File: src/rtl/hamming_pkg.sv
// Shared Hamming(7,4) types, bit-position map and coding helpers.
// Used by the decoder (HAMMING_DEC_STATS_EN adds its optional error counter) and the encoder.
package hamming_pkg;

    localparam int unsigned DATA_W = 4;
    localparam int unsigned SYN_W  = 3;

    typedef logic [7:1]        codeword_t;
    typedef logic [DATA_W-1:0] data_t;
    typedef logic [SYN_W-1:0]  syndrome_t;

    // Codeword positions are 1-based so a syndrome value names the bad position directly.
    localparam int unsigned P1_POS = 1;
    localparam int unsigned P2_POS = 2;
    localparam int unsigned D0_POS = 3;
    localparam int unsigned P4_POS = 4;
    localparam int unsigned D1_POS = 5;
    localparam int unsigned D2_POS = 6;
    localparam int unsigned D3_POS = 7;

    // Stage-1 payload: raw codeword plus its syndrome.
    typedef struct packed {
        codeword_t code;
        syndrome_t syndrome;
    } s1_word_t;

    // Stage-2 payload: what the output ports present.
    typedef struct packed {
        data_t     data;
        syndrome_t syndrome;
        logic      corrected;
    } dec_result_t;

    function automatic syndrome_t calc_syndrome(input codeword_t c);
        logic s1;
        logic s2;
        logic s4;
        s1 = c[P1_POS] ^ c[D0_POS] ^ c[D1_POS] ^ c[D3_POS];
        s2 = c[P2_POS] ^ c[D0_POS] ^ c[D2_POS] ^ c[D3_POS];
        s4 = c[P4_POS] ^ c[D1_POS] ^ c[D2_POS] ^ c[D3_POS];
        return {s4, s2, s1};
    endfunction

    // Flip the bit named by the syndrome; position p lives at LSB offset p-1.
    function automatic codeword_t correct_code(input codeword_t c, input syndrome_t syn);
        codeword_t fixed;
        fixed = c;
        if (syn != '0) begin
            fixed = c ^ (codeword_t'(1) << (syn - SYN_W'(1)));
        end
        return fixed;
    endfunction

    function automatic data_t extract_data(input codeword_t c);
        return {c[D3_POS], c[D2_POS], c[D1_POS], c[D0_POS]};
    endfunction

    function automatic codeword_t encode_data(input data_t d);
        codeword_t c;
        c         = '0;
        c[D0_POS] = d[0];
        c[D1_POS] = d[1];
        c[D2_POS] = d[2];
        c[D3_POS] = d[3];
        c[P1_POS] = d[0] ^ d[1] ^ d[3];
        c[P2_POS] = d[0] ^ d[2] ^ d[3];
        c[P4_POS] = d[1] ^ d[2] ^ d[3];
        return c;
    endfunction

endpackage

File: src/rtl/hamming_74_syndrome.sv
// Combinational Hamming(7,4) syndrome generator; reusable by decoder and checkers.
module hamming_74_syndrome
    import hamming_pkg::*;
(
    input  logic [7:1] code,
    output logic [2:0] syndrome_c
);

    assign syndrome_c = calc_syndrome(codeword_t'(code));

endmodule

File: src/rtl/hamming_74_decoder.sv
// Two-stage valid/ready Hamming(7,4) decoder with single-error correction.
// Define HAMMING_DEC_STATS_EN to add clr_count/err_count and the saturating counter.
module hamming_74_decoder
    import hamming_pkg::*;
#(
    parameter int unsigned CNT_W = 16
)
(
    input  logic             clk,
    input  logic             rst,
`ifdef HAMMING_DEC_STATS_EN
    input  logic             clr_count,
    output logic [CNT_W-1:0] err_count,
`endif
    input  logic             in_valid,
    output logic             in_ready,
    input  logic [7:1]       in_code,
    output logic             out_valid,
    input  logic             out_ready,
    output logic [3:0]       out_data,
    output logic [2:0]       out_syndrome,
    output logic             out_corrected
);

    s1_word_t    s1_d;
    s1_word_t    s1_q;
    logic        s1_valid_d;
    logic        s1_valid_q;
    dec_result_t s2_d;
    dec_result_t s2_q;
    logic        s2_valid_d;
    logic        s2_valid_q;

    syndrome_t   in_syn_c;
    codeword_t   fixed_c;
    logic        s1_adv_c;
    logic        s2_adv_c;

    hamming_74_syndrome u_syndrome (
        .code       (in_code),
        .syndrome_c (in_syn_c)
    );

    // Pipeline advance: an empty stage always accepts, so bubbles collapse.
    always_comb begin
        s1_d       = s1_q;
        s1_valid_d = s1_valid_q;
        s2_d       = s2_q;
        s2_valid_d = s2_valid_q;
        s2_adv_c   = !s2_valid_q || out_ready;
        s1_adv_c   = !s1_valid_q || s2_adv_c;
        fixed_c    = correct_code(s1_q.code, s1_q.syndrome);

        if (s1_adv_c) begin
            s1_valid_d = in_valid;
            if (in_valid) begin
                s1_d.code     = in_code;
                s1_d.syndrome = in_syn_c;
            end
        end

        if (s2_adv_c) begin
            s2_valid_d = s1_valid_q;
            if (s1_valid_q) begin
                s2_d.data      = extract_data(fixed_c);
                s2_d.syndrome  = s1_q.syndrome;
                s2_d.corrected = (s1_q.syndrome != '0);
            end
        end
    end

    always_ff @(posedge clk) begin
        if (rst) begin
            s1_q       <= '0;
            s1_valid_q <= 1'b0;
            s2_q       <= '0;
            s2_valid_q <= 1'b0;
        end else begin
            s1_q       <= s1_d;
            s1_valid_q <= s1_valid_d;
            s2_q       <= s2_d;
            s2_valid_q <= s2_valid_d;
        end
    end

    assign in_ready      = s1_adv_c;
    assign out_valid     = s2_valid_q;
    assign out_data      = s2_q.data;
    assign out_syndrome  = s2_q.syndrome;
    assign out_corrected = s2_q.corrected;

`ifdef HAMMING_DEC_STATS_EN
    logic [CNT_W-1:0] err_count_d;
    logic [CNT_W-1:0] err_count_q;

    // Count corrected words as they leave; saturate, and let clear take priority.
    always_comb begin
        err_count_d = err_count_q;
        if (clr_count) begin
            err_count_d = '0;
        end else if (s2_valid_q && out_ready && s2_q.corrected && (err_count_q != '1)) begin
            err_count_d = err_count_q + CNT_W'(1);
        end
    end

    always_ff @(posedge clk) begin
        if (rst) begin
            err_count_q <= '0;
        end else begin
            err_count_q <= err_count_d;
        end
    end

    assign err_count = err_count_q;
`endif

endmodule
File: config.mk
export PLATFORM = asap7
export DESIGN_NAME = hamming_74_decoder
export DESIGN_NICKNAME = d
export VERILOG_FILES = /design/src/rtl/hamming_pkg.sv /design/src/rtl/hamming_74_syndrome.sv /design/src/rtl/hamming_74_decoder.sv
export SDC_FILE = /design/constraint.sdc
export NUM_CORES = 1
export LEC_CHECK = 0
export BUFFER_PORTS_ARGS = -buffer_cell BUFx3_ASAP7_75t_R
export CORE_MARGIN = 3
export CORE_UTILIZATION = 54
export CORNER = TC
export CTS_CLUSTER_SIZE = 28
export DETAILED_ROUTE_END_ITERATION = 8
export HOLD_SLACK_MARGIN = 3.0
export PLACE_DENSITY_LB_ADDON = 0.3
export SLEW_MARGIN = 15
export SYNTH_ARGS = -nofsm -noshare
export SYNTH_HDL_FRONTEND = slang
export SYNTH_SLANG_ARGS = --single-unit
export TNS_END_PERCENT = 30
File: constraint.sdc
# times in ps, capacitances in fF
create_clock -name clk -period 249 [get_ports clk]
set_input_delay 24.9 -clock clk [delete_from_list [all_inputs] [get_ports clk]]
set_output_delay 24.9 -clock clk [all_outputs]
set_load 1 [all_outputs]
==> run_results.csv, run 1 <==
group,metric,value,unit
die,rows,17,
hold_path,worstHoldStart,"in_code[6]",
global_route,grt_max_degree,13,
worst_setup_path,worstSetupStartpoint,"s1_valid_q",
worst_setup_path,crit_slowest_cell,"DFFHQNx1",
sta,max_freq,4520,MHz
power_and_ir_drop,pwr-share-clk,29.3,%
sta,hold_viol,0,
worst_setup_path,critical_path_class,"reg -> out",
power_and_ir_drop,pwr_density_cell,12000,mW/mm²
die,die_x,10.9,µm
global_route,grt_pass1_wl,381,µm
worst_setup_path,crit_buf_inv,1,
worst_setup_path,rr_startpoint,"s1_valid_q",
die,dieArea,120,µm²
sta,fin_crit_sh,88.8,%
clock_network,numCtsBuffers,3,
worst_setup_path,end_kind,"output pin",
clock_network,clockBufferDepth,2,
placed_design,io_buffers,20,
sta,slew_headroom,79.4,%
global_route,grt_overflow,0,
clock_network,clk_pin_slew_worst_paths,31,ps
sta,max_slew.worst_pin.slew,65.8,ps
die,die_h,10.9,µm
synth,synth_area,13.2,µm²
worst_setup_path,cpPeakStageDelay,74,ps
power_and_ir_drop,leakage,13.4,nW
route,drtIter0Drc,10,
final_layout,drive_above_1_share,47.9,%
route,postRouteAntennaNets,0,
outcome,outcome,"completed",
sta,rsz0062_at_grt,"false",
global_route,grt_pass1_vias,829,
clock_network,clkLatencyLatePin,45,ps
hold_path,hold_class,"in -> reg",
final_layout,final_core_util,69.9,%
synth,syn_area_per_cell,0.130,µm²
synth,yosysWarnings,1,
final_layout,syn_to_final_growth,19.7,%
route,vias,863,
sta,skew,3.50,ps
clock_network,cts_post_setup_buffers_inserted,0,
worst_setup_path,start_kind,"register",
sta,setup_tns,0,ps
worst_setup_path,arrival,196,ps
sta,slew_violations,0,
clock_network,cts.sinks,17,
clock_network,cts-root-buf,"BUFx2",
global_route,grt.total_usage,2.46,%
worst_setup_path,crit_fanout,6,
route,route.final.wire_length,240,µm
die,boundaryPins,21,
power_and_ir_drop,p_comb_share,21.4,%
power_and_ir_drop,pwr-share-seq,49.4,%
power_and_ir_drop,net-switching-power,0.0479,mW
synth,seq_area_frac_synth,37.6,%
worst_setup_path,path_cells,"OR3x1, BUFx3",
clock_network,cts_tree,"done",
synth,ys_ff_latch,17,
power_and_ir_drop,intPower,0.141,mW
route,dr.pass1.iters,2,
final_layout,n_antenna_cell,0,
synth,syn_inst,101,
route,wl_per_cell,1.55,µm
placed_design,place_congestion,0.453,
run,drv_cap,0,
die,initial_core_util,58.4,%
worst_setup_path,required,224,ps
route,viasPerCell,5.57,
synth,syn-num-nets,112,
synth,netlist-cell-type-count,27,
route,drc_errors,0,
power_and_ir_drop,swShare,25.4,%
final_layout,nets,133,
sta,period_minus_slack,221,ps
sta,setup_viol,0,
worst_setup_path,critical_path.top_delay_family,"flip-flops",
clock_network,htreeDepth,1,
power_and_ir_drop,vdd_drop_max,5.48,mV
die,core-area,22.6,µm²
placed_design,dp_hpwl,210,µm
==> layer usage <==
metal	track usage, %	vias to the layer above	routed length (µm)
M1	-	372	-
M2	4.39	446	90
M3	4.31	34	103
M4	1.74	11	30
M5	1.76	0	16
M6	0	0	0
M7	0	-	0
==> what timing repair did <==
item / in CTS / in global routing
gates resized for setup: 0 / 0
endpoints found under the hold margin: 2 / 0
hold buffers: 2 / 0
==> state kept, by name, indices dropped and copies added (netlist names) <==
name	flops
out_corrected	1
out_data	4
out_syndrome	3
s1_valid_q	1
out_valid	1
s1_q	7
==> cell families after synthesis <==
group / after synthesis / synth area share [%]
and+or+nand+nor: 26 / 18.3
DFF: 17 / 37.6
AOI/OAI and AO/OA: 24 / 21.2
buffers and inverters: 25 / 11.8
xor gates and xnor gates: 9 / 11.1
==> cells in the mapped netlist <==
library cell	number	area (µm²)
OA211x2	7	0.816
BUFx3	1	0.0875
AO21x1	3	0.262
AO22x2	1	0.146
AND3x1	1	0.0875
AOI21x1	1	0.117
OA21x2	7	0.714
NOR2x1	8	0.700
OR3x1	5	0.437
XOR2x2	2	0.321
BUFx2	1	0.0729
AND5x1	1	0.117
XNOR2x1	1	0.175
INVx2	1	0.0583
NAND2x2	1	0.146
XNOR2x2	6	0.962
AOI211x1	1	0.175
OA31x2	1	0.219
BUFx4f	1	0.117
NAND2x1	1	0.0875
OR2x2	5	0.437
AND2x2	1	0.0875
INVx1	18	0.787
OR4x1	3	0.306
AO32x1	3	0.350
DFFHQNx1	17	4.96
BUFx6f	3	0.437
==> final timing paths <==
kind,cells past startpoint,slack (ps),end
worst min register to register,1,59,out_corrected
worst max register to register,3,59,s1_q[9]
worst min-delay path,2,8,s1_q[8]
worst max-delay path,2,28,in_ready
==> worst register-to-register path, stage by stage, from the launching register on <==
cell	delay (ps)
DFFHQNx1	74
OR3x1	50
NAND2x2	25
OA211x2	31
==> layout by cell type, fill, tap and decap left out, drive strengths merged <==
cell type  instances
OR4                3
AO32               3
NAND2              2
NOR2               8
AO21               3
AOI21              1
AO22               1
XNOR2              7
AND3               1
AND5               1
OA211              7
OR3                5
OA21               7
BUF               26
DFFHQN            17
XOR2               2
INV               19
AND2               1
OA31               1
AOI211             1
OR2                5
==> per-stage QoR <==
| stage | hold WS (ps) | instances | total power [mW] | worst slack (ps) | area (µm²) |
|---|---|---|---|---|---|
| after global placement | 46.7 | 149 | 0.136 | 64.6 | 15.2 |
| after floorplan | 29.6 | 101 | 0.129 | 66.2 | 13.2 |
| final | 7.98 | 155 | 0.189 | 28.0 | 15.8 |
| after global routing | 7.27 | 155 | 0.194 | 24.4 | 15.8 |
| after CTS | 8.01 | 155 | 0.190 | 29.0 | 15.8 |
| after detailed placement | 47.0 | 149 | 0.137 | 61.1 | 15.2 |
==> area by class of cell <==
type                    count  area, µm²
multi-input cells          59       6.66
flip-flops and latches     17       4.96
well taps                  34      0.991
repair buffers             22       1.90
fillers                   128       6.78
clock buffers               4      0.423
inverters                  19      0.846
==> power by group through the flow <==
stage	sequential, mW	combinational [mW]	clock [mW]
global route	0.0935	0.0425	0.0581
floorplan	0.0934	0.0354	0
detailed placement	0.0966	0.0401	0
CTS	0.0932	0.0408	0.0556
global placement	0.0964	0.0397	0
finish	0.0931	0.0404	0.0552
(Power assumes the default switching activity.)
==> run 2: changes to the inputs <==
--- a/config.mk
+++ b/config.mk
@@ -13,6 +13,7 @@
 export DETAILED_ROUTE_END_ITERATION = 8
 export HOLD_SLACK_MARGIN = 3.0
 export PLACE_DENSITY_LB_ADDON = 0.3
+export RECOVER_POWER = 25
 export SLEW_MARGIN = 15
 export SYNTH_ARGS = -nofsm -noshare
 export SYNTH_HDL_FRONTEND = slang
==> run_results.csv, run 2 (synthesis results as in run 1) <==
group,metric,value,unit
placed_design,dp_slack,61.1,ps
clock_network,clk_pin_slew_worst_paths,31,ps
final_layout,nets,133,
global_route,use_m4,1.74,%
final_layout,syn_to_final_growth,19.1,%
route,postRouteAntennaNets,0,
sta,hold_viol,0,
worst_setup_path,cpPeakStageDelay,74,ps
worst_setup_path,rr_startpoint,"s1_valid_q",
die,dieArea,120,µm²
die,die_x,10.9,µm
clock_network,cts.sinks,17,
sta,slew_violations,0,
clock_network,clkLatencyLatePin,45,ps
global_route,grt_pass1_vias,829,
power_and_ir_drop,pwr-share-clk,29.3,%
clock_network,numCtsBuffers,3,
power_and_ir_drop,leakage,13.1,nW
hold_path,hold_class,"in -> reg",
route,drtIter0Drc,9,
final_layout,drive_above_1_share,47.9,%
die,initial_core_util,58.4,%
worst_setup_path,critical_path.top_delay_family,"flip-flops",
final_layout,largest_reg_flops,7,
sta,skew,3.50,ps
global_route,grt_overflow,0,
clock_network,cts_post_setup_buffers_inserted,0,
power_and_ir_drop,pwr-share-seq,49.5,%
route,wl_per_cell,1.55,µm
global_route,m2_usage,4.39,%
final_layout,regMostFlops,"s1_q",
route,dr.pass1.iters,2,
worst_setup_path,arrival,196,ps
placed_design,dp_hpwl,210,µm
power_and_ir_drop,pwr_density_cell,12000,mW/mm²
clock_network,htreeDepth,1,
die,rows,17,
route,viasPerCell,5.55,
sta,setup_viol,0,
clock_network,cts_tree,"done",
clock_network,cts-root-buf,"BUFx2",
power_and_ir_drop,p_comb_share,21.2,%
die,boundaryPins,21,
power_and_ir_drop,swShare,25.4,%
run,drv_cap,0,
sta,max_freq,4520,MHz
route,vias,861,
worst_setup_path,worstSetupStartpoint,"s1_valid_q",
global_route,grt.total_usage,2.46,%
worst_setup_path,critical_path_class,"reg -> out",
sta,fin_ws,28.0,ps
route,drc_errors,0,
worst_setup_path,end_kind,"output pin",
power_and_ir_drop,vdd_drop_max,5.48,mV
placed_design,io_buffers,20,
hold_path,worstHoldStart,"in_code[6]",
sta,setup_tns,0,ps
die,core-area,22.6,µm²
global_route,use_m3,4.31,%
worst_setup_path,required,224,ps
global_route,grt_pass1_wl,381,µm
power_and_ir_drop,net-switching-power,0.0479,mW
worst_setup_path,crit_buf_inv,1,
sta,max_slew.worst_pin.slew,65.8,ps
final_layout,final_common_cell,"INVx1",
clock_network,clockBufferDepth,2,
final_layout,mostFrequentLayoutCells,"18 x INVx1, 17 x DFFHQNx1, 15 x BUFx3, 10 x BUFx2, 8 x NOR2x1",
sta,fin_crit_sh,88.8,%
sta,period_minus_slack,221,ps
worst_setup_path,start_kind,"register",
global_route,grt_max_degree,13,
sta,rsz0062_at_grt,"false",
worst_setup_path,path_cells,"OR3x1, BUFx3",
sta,slew_headroom,79.4,%
worst_setup_path,crit_fanout,6,
outcome,outcome,"completed",
placed_design,place_congestion,0.453,
route,route.final.wire_length,240,µm
global_route,grt_busiest_layer,"M2",
final_layout,n_antenna_cell,0,
die,die_h,10.9,µm
power_and_ir_drop,intPower,0.140,mW
worst_setup_path,crit_slowest_cell,"DFFHQNx1",
==> run 2: cell types whose count changed in the layout (fill, tap and decap cells not counted) <==
cell | before | now
BUFx2 | 5 | 10
BUFx3 | 20 | 15
==> run 2: layer usage <==
metal  vias to the layer above  wire (µm)
M7                           -          0
M6                           0          0
M5                           0         16
M4                          11         30
M3                          34        103
M2                         444         91
M1                         372          -
==> run 2: timing repair <==
action                                  4_1_cts  5_1_grt
resized for setup                             0        0
hold endpoints to repair                      2        0
hold buffers                                  2        0
endpoints found under the setup margin        0        0
==> run 2: area by class of cell <==
type,instances,area [µm²]
Tap cell,34,0.991
Fill cell,132,6.85
Inverter,19,0.846
Clock buffer,4,0.423
Multi-Input combinational cell,59,6.66
Sequential cell,17,4.96
Timing Repair Buffer,22,1.82
==> run 2: through the flow <==
| step | util (%) | total power [mW] | hold WS, ps | instance area [µm²] | instances |
|---|---|---|---|---|---|
| finish | 69.6 | 0.188 | 7.98 | 15.7 | 155 |
| global route | 69.6 | 0.194 | 7.27 | 15.7 | 155 |
| CTS | 69.9 | 0.190 | 8.01 | 15.8 | 155 |
| detailed placement | 67.4 | 0.137 | 47.0 | 15.2 | 149 |
| global placement | 67.4 | 0.136 | 46.7 | 15.2 | 149 |
| floorplan | - | 0.129 | 29.6 | 13.2 | 101 |
==> run 2: worst paths after layout <==
| path | end | slack, ps | depth (start not counted) |
|---|---|---|---|
| setup / recovery | in_ready | 28 | 2 |
| hold / removal | s1_q[8] | 8 | 2 |
| setup reg to reg | s1_q[9] | 59 | 3 |
| hold reg to reg | out_corrected | 59 | 1 |
==> run 2: power by group through the flow <==
stage	Sequential (mW)	Combinational, mW	Clock, mW
final	0.0931	0.0398	0.0552
after global routing	0.0935	0.0419	0.0581
after CTS	0.0932	0.0408	0.0556
after detailed placement	0.0966	0.0401	0
after global placement	0.0964	0.0397	0
after floorplan	0.0934	0.0354	0
==> run 3: changes to the inputs <==
--- a/config.mk
+++ b/config.mk
@@ -12,6 +12,7 @@
 export CTS_CLUSTER_SIZE = 28
 export DETAILED_ROUTE_END_ITERATION = 8
 export HOLD_SLACK_MARGIN = 3.0
+export MAX_ROUTING_LAYER = M5
 export PLACE_DENSITY_LB_ADDON = 0.3
 export RECOVER_POWER = 25
 export SLEW_MARGIN = 15
==> constraint.sdc (replaced) <==
# times in ps, capacitances in fF
create_clock -name clk -period 219 [get_ports clk]
set_input_delay 21.9 -clock clk [delete_from_list [all_inputs] [get_ports clk]]
set_output_delay 21.9 -clock clk [all_outputs]
set_load 1 [all_outputs]
==> run_results.csv, run 3 (synthesis results as in run 1) <==
group,metric,value,unit
power_and_ir_drop,intPower,0.160,mW
clock_network,numCtsBuffers,3,
sta,max_slew.worst_pin.slew,66.5,ps
worst_setup_path,arrival,183,ps
sta,slew_headroom,79.2,%
clock_network,cts_tree,"done",
sta,hold_viol,0,
worst_setup_path,reg2reg_depth,4,
power_and_ir_drop,net-switching-power,0.0544,mW
global_route,grt.total_usage,3.36,%
final_layout,regMostFlops,"s1_q",
sta,rsz0062_at_grt,"false",
die,core-area,22.6,µm²
sta,setup_viol,0,
worst_setup_path,reg2reg_slack,20,ps
power_and_ir_drop,pwr-share-seq,49.5,%
final_layout,final_cell_count_no_fill,156,
route,drtIter0Drc,19,
clock_network,clockBufferDepth,2,
power_and_ir_drop,pwr_density_cell,13600,mW/mm²
outcome,outcome,"completed",
final_layout,final_common_cell,"INVx1",
sta,skew,3.63,ps
sta,slew_violations,0,
route,wl_per_cell,1.62,µm
placed_design,dp_hpwl,214,µm
clock_network,cts-root-buf,"BUFx2",
final_layout,syn_to_final_growth,19.8,%
sta,fin_ws,13.9,ps
power_and_ir_drop,swShare,25.4,%
route,vias,852,
sta,holdWs,5.86,ps
worst_setup_path,rr_startpoint,"s1_valid_q",
clock_network,cts_resized,0,
clock_network,clk_pin_slew_worst_paths,31,ps
global_route,grt_pass1_vias,854,
run,drv_cap,0,
placed_design,place_congestion,0.484,
placed_design,io_buffers,20,
clock_network,clkLatencyLatePin,44,ps
worst_setup_path,critical_path_class,"reg -> out",
final_layout,nets,134,
hold_path,whs_endpoint,"s1_q[8]",
worst_setup_path,required,197,ps
final_layout,final_core_util,70.0,%
route,dr.pass1.iters,2,
final_layout,mostFrequentLayoutCells,"18 x INVx1, 17 x DFFHQNx1, 16 x BUFx3, 10 x BUFx2, 8 x NOR2x1",
sta,setup_tns,0,ps
die,boundaryPins,21,
worst_setup_path,crit_fanout,6,
hold_path,min_path_cells,2,
die,rows,17,
final_layout,largest_reg_flops,7,
power_and_ir_drop,pwr-share-clk,29.2,%
worst_setup_path,r2r_end,"s1_q[5]",
sta,period_minus_slack,205,ps
power_and_ir_drop,leakage,13.3,nW
die,dieArea,120,µm²
die,die_x,10.9,µm
clock_network,htreeDepth,1,
route,route.final.wire_length,252,µm
route,drc_errors,0,
route,postRouteAntennaNets,0,
final_layout,n_antenna_cell,0,
worst_setup_path,end_kind,"output pin",
placed_design,dp_slack,30.9,ps
power_and_ir_drop,p_comb_share,21.3,%
sta,max_freq,4880,MHz
sta,fin_crit_sh,93.7,%
global_route,grt_max_degree,13,
clock_network,cts.sinks,17,
placed_design,dpl.cell_count,149,
route,viasPerCell,5.46,
final_layout,drive_above_1_share,48.4,%
worst_setup_path,start_kind,"register",
die,initial_core_util,58.4,%
global_route,grt_overflow,0,
global_route,grt_pass1_wl,404,µm
hold_path,hold_class,"in -> reg",
die,die_h,10.9,µm
power_and_ir_drop,vdd_drop_max,5.72,mV
hold_path,worstHoldStart,"in_code[6]",
-- run 3: critical path: stages, from the launching register on --
cell,delay (ps)
DFFHQNx1,74
OR3x1,42
BUFx3,22
-- run 3: power groups by stage --
| stage | Sequential [mW] | Combinational (mW) | Clock, mW |
|---|---|---|---|
| 2_1_floorplan | 0.106 | 0.0402 | 0 |
| 3_3_place_gp | 0.110 | 0.0451 | 0 |
| 3_5_place_dp | 0.110 | 0.0457 | 0 |
| 4_1_cts | 0.106 | 0.0467 | 0.0628 |
| 5_1_grt | 0.106 | 0.0479 | 0.0657 |
| 6_report | 0.106 | 0.0456 | 0.0625 |
-- run 3: what timing repair did --
item,4_1_cts,5_1_grt
endpoints found under the setup margin,1,0
setup buffers,1,0
hold buffers,2,0
hold endpoints to repair,2,0
-- run 3: how the worst max path moves through the flow --
stage	start	to	cells after the start
6_report	s1_valid_q	in_ready	2
5_1_grt	s1_valid_q	in_ready	2
4_1_cts	s1_valid_q	in_ready	2
3_5_place_dp	s1_valid_q	s1_q[8]	3
3_3_place_gp	s1_valid_q	s1_q[9]	3
2_1_floorplan	s1_valid_q	s1_q[5]	4
-- run 3: cell type report --
cell class	instances	area, µm²
multi-input combinational	59	6.66
tap	34	0.991
sequential	17	4.96
timing repair buffer	23	1.91
inverter	19	0.846
clock buffer	4	0.423
fill	142	6.77
-- run 3: metrics by stage --
step	instance area (µm²)	total power [mW]
final	15.8	0.214
after CTS	15.9	0.215
after detailed placement	15.2	0.156
after global routing	15.8	0.220
after global placement	15.2	0.155
after floorplan	13.2	0.146
-- run 3: metal layers --
metal  wire length (µm)  GRT usage (%)  part of all wire, %  up-vias
M2                   94           4.54                   37      439
M1                    -              -                    -      374
M7                    0              -                    0        -
M5                    9           1.23                  3.6        0
M3                  121           5.25                   48       30
M4                   27           1.61                   11        9
M6                    0              -                    0        0
